File: src/rtl/des_dec_key_sched.sv
// des_dec_key_sched
//   Iterative DES subkey generator. A key is accepted in IDLE, and the block
//   then emits one 48-bit subkey per handshake: K1..K16 when decrypt=0, or
//   K16..K1 when decrypt=1.
// Ports:
//   clk, rst_n          clock, asynchronous active-low reset
//   key_valid/key_ready key handshake (key_ready high only in IDLE)
//   key_in[63:0]        DES key, FIPS bit 1 = key_in[63]; parity bits ignored
//   decrypt             direction, sampled together with the key
//   sk_valid/sk_ready   subkey handshake
//   sk_data[47:0]       subkey, FIPS bit 1 = sk_data[47]
//   sk_round[3:0]       index of the current subkey in emission order
//   sk_last             current subkey is the 16th
module des_dec_key_sched (
  input  logic        clk,
  input  logic        rst_n,
  input  logic        key_valid,
  output logic        key_ready,
  input  logic [63:0] key_in,
  input  logic        decrypt,
  output logic        sk_valid,
  input  logic        sk_ready,
  output logic [47:0] sk_data,
  output logic [3:0]  sk_round,
  output logic        sk_last
);

  typedef enum logic {IDLE, EMIT} state_t;

  // FIPS 46-3 tables, 1-based bit numbers, MSB-first.
  localparam int unsigned PC1_TAB [56] = '{
    57, 49, 41, 33, 25, 17,  9,  1, 58, 50, 42, 34, 26, 18,
    10,  2, 59, 51, 43, 35, 27, 19, 11,  3, 60, 52, 44, 36,
    63, 55, 47, 39, 31, 23, 15,  7, 62, 54, 46, 38, 30, 22,
    14,  6, 61, 53, 45, 37, 29, 21, 13,  5, 28, 20, 12,  4
  };

  localparam int unsigned PC2_TAB [48] = '{
    14, 17, 11, 24,  1,  5,  3, 28, 15,  6, 21, 10,
    23, 19, 12,  4, 26,  8, 16,  7, 27, 20, 13,  2,
    41, 52, 31, 37, 47, 55, 30, 40, 51, 45, 33, 48,
    44, 49, 39, 56, 34, 53, 46, 42, 50, 36, 29, 32
  };

  function automatic logic [55:0] pc1(input logic [63:0] k);
    logic [55:0] r;
    r = '0;
    for (int unsigned i = 0; i < 56; i++)
      r[6'(55 - i)] = k[6'(64 - PC1_TAB[i])];
    return r;
  endfunction

  function automatic logic [47:0] pc2(input logic [55:0] cd);
    logic [47:0] r;
    r = '0;
    for (int unsigned i = 0; i < 48; i++)
      r[6'(47 - i)] = cd[6'(56 - PC2_TAB[i])];
    return r;
  endfunction

  // SHIFT[idx] (1-based) is 1 for idx in {1,2,9,16}, else 2.
  function automatic logic shift_is_two(input logic [4:0] idx);
    return !(idx == 5'd1 || idx == 5'd2 || idx == 5'd9 || idx == 5'd16);
  endfunction

  function automatic logic [27:0] rotl28(input logic [27:0] x, input logic two);
    return two ? {x[25:0], x[27:26]} : {x[26:0], x[27]};
  endfunction

  function automatic logic [27:0] rotr28(input logic [27:0] x, input logic two);
    return two ? {x[1:0], x[27:2]} : {x[0], x[27:1]};
  endfunction

  state_t      state;
  logic [27:0] c_q, d_q;
  logic [3:0]  round_q;
  logic        dir_q;

  logic [55:0] key_pc1;
  logic        enc_two, dec_two;

  always_comb begin
    key_pc1 = pc1(key_in);
    // After emitting subkey r = round+1: encrypt steps forward by SHIFT[r+1],
    // decrypt undoes SHIFT[17-r].
    enc_two = shift_is_two({1'b0, round_q} + 5'd2);
    dec_two = shift_is_two(5'd16 - {1'b0, round_q});
  end

  assign sk_data  = pc2({c_q, d_q});
  assign sk_round = round_q;

  always_ff @(posedge clk or negedge rst_n) begin
    if (!rst_n) begin
      state     <= IDLE;
      c_q       <= '0;
      d_q       <= '0;
      round_q   <= '0;
      dir_q     <= 1'b0;
      sk_valid  <= 1'b0;
      key_ready <= 1'b1;
      sk_last   <= 1'b0;
    end else begin
      case (state)
        IDLE: begin
          if (key_valid) begin
            // Full rotation sums to 28, so decrypt starts from raw PC1 (=C16/D16);
            // encrypt pre-applies SHIFT[1] to land on C1/D1.
            if (decrypt) begin
              c_q <= key_pc1[55:28];
              d_q <= key_pc1[27:0];
            end else begin
              c_q <= rotl28(key_pc1[55:28], 1'b0);
              d_q <= rotl28(key_pc1[27:0], 1'b0);
            end
            dir_q     <= decrypt;
            round_q   <= '0;
            sk_valid  <= 1'b1;
            key_ready <= 1'b0;
            sk_last   <= 1'b0;
            state     <= EMIT;
          end
        end
        EMIT: begin
          if (sk_ready) begin
            if (round_q == 4'd15) begin
              round_q   <= '0;
              sk_valid  <= 1'b0;
              key_ready <= 1'b1;
              sk_last   <= 1'b0;
              state     <= IDLE;
            end else begin
              round_q <= round_q + 4'd1;
              sk_last <= (round_q == 4'd14);
              if (dir_q) begin
                c_q <= rotr28(c_q, dec_two);
                d_q <= rotr28(d_q, dec_two);
              end else begin
                c_q <= rotl28(c_q, enc_two);
                d_q <= rotl28(d_q, enc_two);
              end
            end
          end
        end
        default: state <= IDLE;
      endcase
    end
  end

endmodule

File: config.mk
export PLATFORM = ihp-sg13g2
export DESIGN_NAME = des_dec_key_sched
export DESIGN_NICKNAME = d
export VERILOG_FILES = /design/src/rtl/des_dec_key_sched.sv
export SDC_FILE = /design/constraint.sdc
export NUM_CORES = 1
export LEC_CHECK = 0
export ABC_AREA = 1
export BUFFER_PORTS_ARGS = -buffer_cell sg13g2_buf_2
export CAP_MARGIN = 15
export CORE_ASPECT_RATIO = 0.6
export CORE_MARGIN = 22
export CORE_UTILIZATION = 59
export CTS_CLUSTER_DIAMETER = 150
export DETAILED_ROUTE_END_ITERATION = 10
export PLACE_DENSITY = 0.83
export SYNTH_ARGS = -nofsm -noshare
export SYNTH_HDL_FRONTEND = slang
export SYNTH_SLANG_ARGS = --single-unit
File: constraint.sdc
create_clock -name clk -period 1.5 [get_ports clk]
set_input_delay 0.15 -clock clk [delete_from_list [all_inputs] [get_ports clk]]
set_output_delay 0.15 -clock clk [all_outputs]
set_load 0.03 [all_outputs]
==> results of run 1 <==
[registers in the layout (all words and copies together) (netlist names)]
signal     count
c_q           28
d_q           28
dir_q          1
key_ready      1
sk_last        1
sk_round       4
sk_valid       1
state          1
[metrics by stage]
step | power, mW | hold WS (ns) | TNS, ns
floorplan | 8.58 | 0.247 | 0
global placement | 9.57 | 0.283 | 0
detailed placement | 9.76 | 0.286 | 0
CTS | 12.2 | 0.0279 | 0
global route | 13.0 | 0.0173 | -0.0382
finish | 12.2 | 0.0535 | 0
[how the worst min path moves through the flow]
stage	endpoint	slack [ns]	depth (start not counted)
4_1_cts	state	0.03	3
3_5_place_dp	c_q[10]	0.29	2
6_report	state	0.05	3
2_1_floorplan	c_q[0]	0.25	0
3_3_place_gp	c_q[6]	0.28	2
5_1_grt	state	0.02	3
[kinds of logic after synthesis]
group	synth area share
AND/OR/NAND/NOR	0.456
flip-flops	0.279
AO/OA/AOI/OAI	0.0971
buffers and inverters	0.169
[routing by layer]
layer   global-route usage  wire length, um
Metal2               0.257            13200
Metal3               0.197            14000
Metal4             0.00246             1420
Metal5                   0               36
[power by group]
part	total, mW	switching, mW	internal, mW
Combinational	6.17	3.90	2.27
Clock	2.31	0.686	1.62
Sequential	3.72	0.364	3.36
Total	12.2	4.95	7.25
[worst reg2reg max path: cells and delay by family (launching register included)]
| family | cells | stage delay [ns] |
|---|---|---|
| buffers and inverters | 4 | 0.56 |
| AND/OR/NAND/NOR | 6 | 0.48 |
| flip-flops | 1 | 0.22 |
[layout make-up]
class                      instances  area (um2)  area share
timing repair buffer             273        2430       0.185
sequential                        65        3180       0.242
inverter                          71         392      0.0298
multi-input combinational        760        6320       0.480
clock buffer                      17         749      0.0569
clock inverter                    15        81.6     0.00620
[cell usage in the layout, fill, tap and decap left out, types with 2 or more instances in the layout]
cell / Yosys / layout
nand2_2: 13 / 14
a22oi_1: 2 / 2
buf_2: 26 / 139
nand2_1: 336 / 335
buf_4: 12 / 7
a21oi_1: 114 / 114
o21ai_1: 6 / 6
nor2_1: 3 / 3
inv_1: 68 / 83
buf_1: 86 / 118
buf_16: 9 / 16
nand3_1: 281 / 281
inv_2: 3 / 3
buf_8: 4 / 10
dfrbpq_1: 65 / 65
==> results.yml, run 1 <==
layout:
  nFillCells: 1024
  syn_to_final_growth_pct: 15.1
  diodes: 0
  final_nets: 1257
  stdcell_area_um2: 13200
  layout-drive-gt1-share: 0.159
  final_core_util: 0.693
  fin_cells: 1201
grt:
  grt_pass1_vias: 7423
  grtUsageTotal: 0.112
  grt_max_degree: 17
  grt.overflow.total: 0
  grt_pass1_wl_um: 45900
  antenna_found_initial: 0
cts:
  cts_setup_buffers: 0
  clk_latency_ns: 0.30
  post_cts_resized: 0
  cts_buffer_depth: 2
  cts_tree: "built"
  cts_buffers: 17
  clk_pin_slew_ns: 0.03
  cts_max_level: 4
  clock_sinks: 65
  postCtsHoldBufs: 0
  cts_root_buffer: "buf_8"
synthesis:
  synthFlopType: "dfrbpq_1"
  yosys.area.top_type: "dfrbpq_1"
  seq_area_frac_synth: 0.279
  synth_top_area_share: 0.279
  synth-seq-cells: 65
  yosysWarnings: 1
  syn-num-nets: 1102
  synth.most_common_cell: "nand2_1"
  synth_area_leaders: "dfrbpq_1 (28%), nand3_1 (22%), nand2_1 (21%)"
  avgSynthCellArea_um2: 11.1
  synth.distinct_cells: 20
  synth_common_cells: "nand2_1 (336), nand3_1 (281), a21oi_1 (114), buf_1 (86), inv_1 (68)"
  synth.cell_area_um2: 11400
  syn_inst: 1033
power:
  p_leak_nw: 445
  peakVddDrop_mv: 35.9
  power_density_nw_per_um2: 928
placement:
  placed_area_um2: 12300
  pre_cts_slack_ns: 0.0934
  place_inst: 1169
  gp_congestion: 0.534
  portBuffers: 115
  hpwl_um: 22400
critical_path:
  worstReg2RegEnd: "c_q[3]"
  worstPathBufferInverterCount: 4
  crit_top_cell: "nand3_1"
  cp_cell_sequence: "inv_1 > nor3_2 > inv_2 > buf_1 > buf_1 > nand3_1 > nand3_1 > nand3_1 > nand2_1 > nand2_1"
  setup.worst_path.end: "c_q[3]"
  startpoint: "sk_round[1]"
  worst_r2r_path_depth: 10
  path_depth: 10
  start_kind: "register"
  crit_family: "buffers and inverters"
  reg2reg_from: "sk_round[1]"
  cpMaxStageDelayCell: "dfrbpq_1"
  path_class: "reg -> reg"
  cpPeakStageDelay_ns: 0.22
  crit_arrival_ns: 1.57
  crit_path_end_kind: "register"
  r2r_slack_ns: 0.12
  worst_ep_required_time_ns: 1.68
  path_max_fanout: 8
routing:
  dr_total_vias: 7301
  routedWlPerCell_um: 23.9
  via_per_inst: 6.08
  totalWireLength_um: 28700
  drc: 0
  dr.pass1.iters: 4
  drt_iter0_markers: 557
  drtAntennaViolNets: 0
sta:
  min_period_ns: 1.38
  setup_viol: 0
  setup_ws_ns: 0.116
  drv_fanout: 1
  fmax_mhz: 723
  skew_ns: 0.00520
  finalCritPeriodShare: 0.923
  drv_slew: 0
  worstMarginPinSlew_ns: 0.255
  hold_viol: 0
  slew_headroom: 0.898
die:
  die_w_um: 224
  die_area_um2: 34000
  core_area_um2: 19000
  die_y_um: 152
  rows: 28
  tapCellCount: 0
  start_util: 0.602
  io_pins: 124
outcome:
  outcome: "complete, but fails checks"
  violations: "max-fanout violations"
flow_run:
  maxCapViolCount: 0
min_path:
  worstHoldStart: "key_valid"
  hold_class: "in -> reg"
Power figures use the tool's default switching activity.
==> inputs of run 2 (changes only) <==
--- a/config.mk
+++ b/config.mk
@@ -9,11 +9,12 @@
 export BUFFER_PORTS_ARGS = -buffer_cell sg13g2_buf_2
 export CAP_MARGIN = 15
 export CORE_ASPECT_RATIO = 0.6
-export CORE_MARGIN = 22
+export CORE_MARGIN = 17
 export CORE_UTILIZATION = 59
 export CTS_CLUSTER_DIAMETER = 150
 export DETAILED_ROUTE_END_ITERATION = 10
 export PLACE_DENSITY = 0.83
+export REMOVE_ABC_BUFFERS = 1
 export SYNTH_ARGS = -nofsm -noshare
 export SYNTH_HDL_FRONTEND = slang
 export SYNTH_SLANG_ARGS = --single-unit
==> run 2 against run 1 <==
Compared with the run above: die area decreased by 11%; routed wire length decreased by 3.4%; critical endpoint is now d_q[19]; clock power about the same; the flow still finishes with violations (max-fanout violations); first-iteration DRC count is 5.6% higher; sequential share of layout area rose by 0.11 points.
==> results.yml, run 2 (same netlist as run 1, synthesis figures left out) <==
critical_path:
  path_max_fanout: 8
  start_kind: "register"
  worstReg2RegEnd: "d_q[19]"
  path_class: "reg -> reg"
  r2r_slack_ns: 0.13
  crit_arrival_ns: 1.55
  worst_ep_required_time_ns: 1.68
  reg2reg_from: "sk_round[0]"
  worst_r2r_path_depth: 12
  crit_path_end_kind: "register"
layout:
  mostFrequentLayoutCell: "nand2_1"
  final_nets: 1256
  fin_cells: 1200
  syn_to_final_growth_pct: 14.6
  diodes: 0
  layout-drive-gt1-share: 0.156
  layout_common_cells: "nand2_1 (335), nand3_1 (281), buf_2 (140)"
  stdcell_area_um2: 13100
outcome:
  violations: "max-fanout violations"
  outcome: "complete, but fails checks"
sta:
  fin_tns_setup_ns: 0
  finalCritPeriodShare: 0.913
  hold_ws_ns: 0.0507
  min_period_ns: 1.37
  drv_slew: 0
  slew_headroom: 0.900
  skew_ns: 0.00639
  setup_viol: 0
  fmax_mhz: 730
  worstMarginPinSlew_ns: 0.252
  hold_viol: 0
  drv_fanout: 1
  grt_setup_unrepaired: "no"
routing:
  drt_iter0_markers: 588
  drtAntennaViolNets: 0
  dr.pass1.iters: 5
  drc: 0
  totalWireLength_um: 27700
  routedWlPerCell_um: 23.1
  via_per_inst: 6.05
  dr_total_vias: 7257
min_path:
  min_path_cells: 3
  worstHoldStart: "key_valid"
  hold_class: "in -> reg"
  min_to: "state"
power:
  p_leak_nw: 437
  p_sw_mw: 4.89
  p_total_mw: 12.1
  power_frac_comb: 0.504
  p_clk_frac: 0.190
  internal_power_mw: 7.22
  swShare: 0.404
  power_density_nw_per_um2: 924
  peakVddDrop_mv: 22.3
  seq_power_share: 0.306
flow_run:
  maxCapViolCount: 0
placement:
  gp_congestion: 0.517
  hpwl_um: 22000
  place_inst: 1167
  portBuffers: 115
  placed_area_um2: 12200
die:
  start_util: 0.603
  die_y_um: 142
  rows: 28
  core_area_um2: 18900
  io_pins: 124
  tapCellCount: 0
  die_area_um2: 30300
  die_w_um: 214
cts:
  clock_sinks: 65
  postCtsHoldBufs: 0
  clk_latency_ns: 0.30
  cts_root_buffer: "buf_8"
  cts_buffer_depth: 2
  clk_pin_slew_ns: 0.03
  cts_max_level: 4
  cts_tree: "built"
  cts_buffers: 17
grt:
  grt_pass1_vias: 7307
  grt.overflow.total: 0
  grtUsageTotal: 0.122
  antenna_found_initial: 0
  grt_pass1_wl_um: 43700
  grt_max_degree: 17
-- run 2: cell types whose count changed in the layout (fill, tap and decap cells not counted), sizes merged --
cell,delta
buf,-1
-- run 2: layout make-up --
| class | count | area, um2 |
|---|---|---|
| multi-input combinational | 760 | 6320 |
| fill | 1053 | 5850 |
| sequential | 65 | 3180 |
| timing repair buffer | 272 | 2370 |
| clock buffer | 17 | 749 |
| inverter | 71 | 392 |
| clock inverter | 15 | 81.6 |
-- run 2: power groups by stage --
| stage | Clock, mW | Combinational (mW) | Sequential, mW |
|---|---|---|---|
| after floorplan | 0 | 3.52 | 4.27 |
| after global placement | 0 | 5.76 | 3.71 |
| after detailed placement | 0 | 5.95 | 3.72 |
| after CTS | 2.34 | 6.00 | 3.70 |
| after global routing | 2.42 | 6.72 | 3.77 |
| final | 2.30 | 6.10 | 3.70 |
-- run 2: repair_timing --
action,4_1_cts,5_1_grt
gates resized for setup,0,5
setup buffers,0,1
endpoints found under the setup margin,0,23
-- run 2: critical path, stage by stage (launching register included) --
cell      delay, ns
dfrbpq_1       0.23
nor2_1         0.07
nand2_1        0.04
nand2_1        0.06
nand2_2        0.07
buf_2          0.13
buf_2          0.12
buf_1          0.16
nand3_1        0.14
nand3_1        0.07
nand3_1        0.08
nand2_1        0.05
nand2_1        0.04
-- run 2: metal layers --
layer | vias up | track usage | wire, um
Metal1 | 3719 | - | -
Metal2 | 3325 | 0.280 | 13000
Metal3 | 213 | 0.213 | 13600
Metal4 | 0 | 0.00119 | 1150
Metal5 | - | 0 | 0
-- run 2: worst max-delay path by stage --
stage | to | from | cells after the start
floorplan | c_q[0] | sk_round[0] | 9
CTS | d_q[18] | sk_round[1] | 12
finish | d_q[19] | sk_round[0] | 12
global placement | d_q[0] | sk_round[1] | 12
global route | d_q[1] | sk_round[0] | 12
detailed placement | d_q[20] | sk_round[1] | 12
-- run 2: stage by stage --
stage	setup WS (ns)	utilization
after floorplan	-1.84	-
after global placement	0.146	0.646
after detailed placement	0.107	0.646
after CTS	0.0755	0.690
after global routing	0.00222	0.691
final	0.130	0.691
==> inputs of run 3 (changes only) <==
--- a/config.mk
+++ b/config.mk
@@ -10,10 +10,10 @@
 export CAP_MARGIN = 15
 export CORE_ASPECT_RATIO = 0.6
 export CORE_MARGIN = 17
-export CORE_UTILIZATION = 59
+export CORE_UTILIZATION = 63
 export CTS_CLUSTER_DIAMETER = 150
 export DETAILED_ROUTE_END_ITERATION = 10
-export PLACE_DENSITY = 0.83
+export PLACE_DENSITY = 0.95
 export REMOVE_ABC_BUFFERS = 1
 export SYNTH_ARGS = -nofsm -noshare
 export SYNTH_HDL_FRONTEND = slang
==> constraint.sdc (replaced) <==
create_clock -name clk -period 1.8 [get_ports clk]
set_input_delay 0.18 -clock clk [delete_from_list [all_inputs] [get_ports clk]]
set_output_delay 0.18 -clock clk [all_outputs]
set_load 0.03 [all_outputs]
==> run 3 against run 2 <==
Compared with the run above: the run still ends with max-fanout violations unresolved; non-clock buffer count down 8; sequential cell count unchanged; critical endpoint is now d_q[8]; combinational power down 18%; maximum frequency fell by 16%; cell count fell by 0.67%; clock power is 16% lower; highest routed layer is now Metal5; total power fell by 17%; largest power group unchanged; cell area is 1.5% lower; sequential power decreased by 16%; setup slack better by 0.038 ns; sequential share of layout area up 0.36 points.
==> results.yml, run 3 (same netlist as run 1, synthesis figures left out) <==
outcome:
  outcome: "complete, but fails checks"
  violations: "max-fanout violations"
routing:
  drc: 0
  routed-wl-metal3_um: 13700
  dr_total_vias: 7500
  routedWlPerCell_um: 23.9
  drt_iter0_markers: 814
  dr.pass1.iters: 5
  wl_metal4_um: 1730
  drtAntennaViolNets: 0
  totalWireLength_um: 28500
  via_per_inst: 6.29
  top_layer: "Metal5"
  wl_metal2_um: 13000
layout:
  layout-drive-gt1-share: 0.137
  stdcell_area_um2: 12900
  diodes: 0
  final_nets: 1248
  syn_to_final_growth_pct: 12.9
  layout_common_cells: "nand2_1 (335), nand3_1 (281), buf_1 (137)"
  mostFrequentLayoutCell: "nand2_1"
  fin_cells: 1192
  final_core_util: 0.730
grt:
  grtUsageTotal: 0.131
  antenna_found_initial: 0
  grt.overflow.total: 0
  grt_pass1_wl_um: 45100
  grt_pass1_vias: 7328
  grt_max_degree: 17
cts:
  cts_buffer_depth: 2
  cts_max_level: 4
  clock_sinks: 65
  clk_latency_ns: 0.30
  cts_root_buffer: "buf_8"
  postCtsHoldBufs: 0
  cts_tree: "built"
  clk_pin_slew_ns: 0.03
  cts_buffers: 17
power:
  peakVddDrop_mv: 29.8
  p_total_mw: 10.1
  p_leak_nw: 385
  power_density_nw_per_um2: 779
sta:
  drv_slew: 0
  slew_headroom: 0.901
  drv_fanout: 1
  skew_ns: 0.0133
  fmax_mhz: 613
  min_period_ns: 1.63
  grt_setup_unrepaired: "no"
  hold_viol: 0
  finalCritPeriodShare: 0.907
  hold_ws_ns: 0.102
  setup_viol: 0
  worstMarginPinSlew_ns: 0.248
die:
  io_pins: 124
  die_w_um: 208
  core_area_um2: 17700
  die_area_um2: 28800
  die_y_um: 138
  start_util: 0.646
  tapCellCount: 0
  rows: 27
critical_path:
  crit_arrival_ns: 1.81
  startpoint: "sk_round[0]"
  reg2reg_from: "sk_round[0]"
  path_max_fanout: 8
  start_kind: "register"
  path_class: "reg -> reg"
  worst_ep_required_time_ns: 1.98
  crit_path_end_kind: "register"
min_path:
  hold_class: "in -> reg"
  worstHoldStart: "key_valid"
placement:
  gp_congestion: 0.515
  placed_area_um2: 12100
  hpwl_um: 22300
  portBuffers: 115
  place_inst: 1159
flow_run:
  maxCapViolCount: 0
[run 3: cell types whose count changed in the layout (fill, tap and decap cells not counted)]
| cell | change |
|---|---|
| buf_8 | -5 |
| buf_2 | -16 |
| buf_4 | -3 |
| buf_1 | +16 |
[run 3: stage by stage]
stage	worst slack, ns	setup TNS, ns
floorplan	-1.54	-86.52
global placement	0.223	0
detailed placement	0.154	0
CTS	0.0957	0
global route	0.0160	0
finish	0.168	0
[run 3: path summary, 6_finish.rpt]
check	cells past startpoint	slack (ns)	end
max	11	0.17	d_q[8]
min	3	0.10	state
max reg2reg	11	0.17	d_q[8]
min reg2reg	2	0.30	sk_last
max in group asynchronous	3	1.17	d_q[12]
min in group asynchronous	2	0.23	c_q[27]
[run 3: per-layer routing]
metal | up-vias | GRT usage
Metal1 | 3696 | -
Metal3 | 372 | 0.227
Metal2 | 3420 | 0.300
Metal4 | 12 | 0.00381
Metal5 | - | 0
[run 3: area by class of cell]
class | instances | area [um2]
Sequential cell | 65 | 3180
Multi-Input combinational cell | 760 | 6320
Clock inverter | 15 | 81.6
Clock buffer | 17 | 749
Timing Repair Buffer | 264 | 2180
Inverter | 71 | 392
Fill cell | 886 | 4770
[run 3: critical path: stages, from the launching register on]
cell and delay [ns]:
dfrbpq_1 0.23, nand3_1 0.17, nand2_1 0.09, nand2_2 0.14
buf_1 0.16, buf_1 0.16, buf_1 0.17, nand3_1 0.07
nand3_1 0.12, nand3_1 0.10, nand2_1 0.06, nand2_1 0.03
[run 3: power breakdown]
group / switching (mW) / internal [mW]
registers: 0.313 / 2.80
clock network: 0.577 / 1.35
logic: 3.28 / 1.73
[run 3: repair_timing]
action | 4_1_cts | 5_1_grt
resized for setup | 0 | 1
setup endpoints to repair | 0 | 18
endpoints found under the hold margin | 0 | 0
setup buffers | 0 | 1
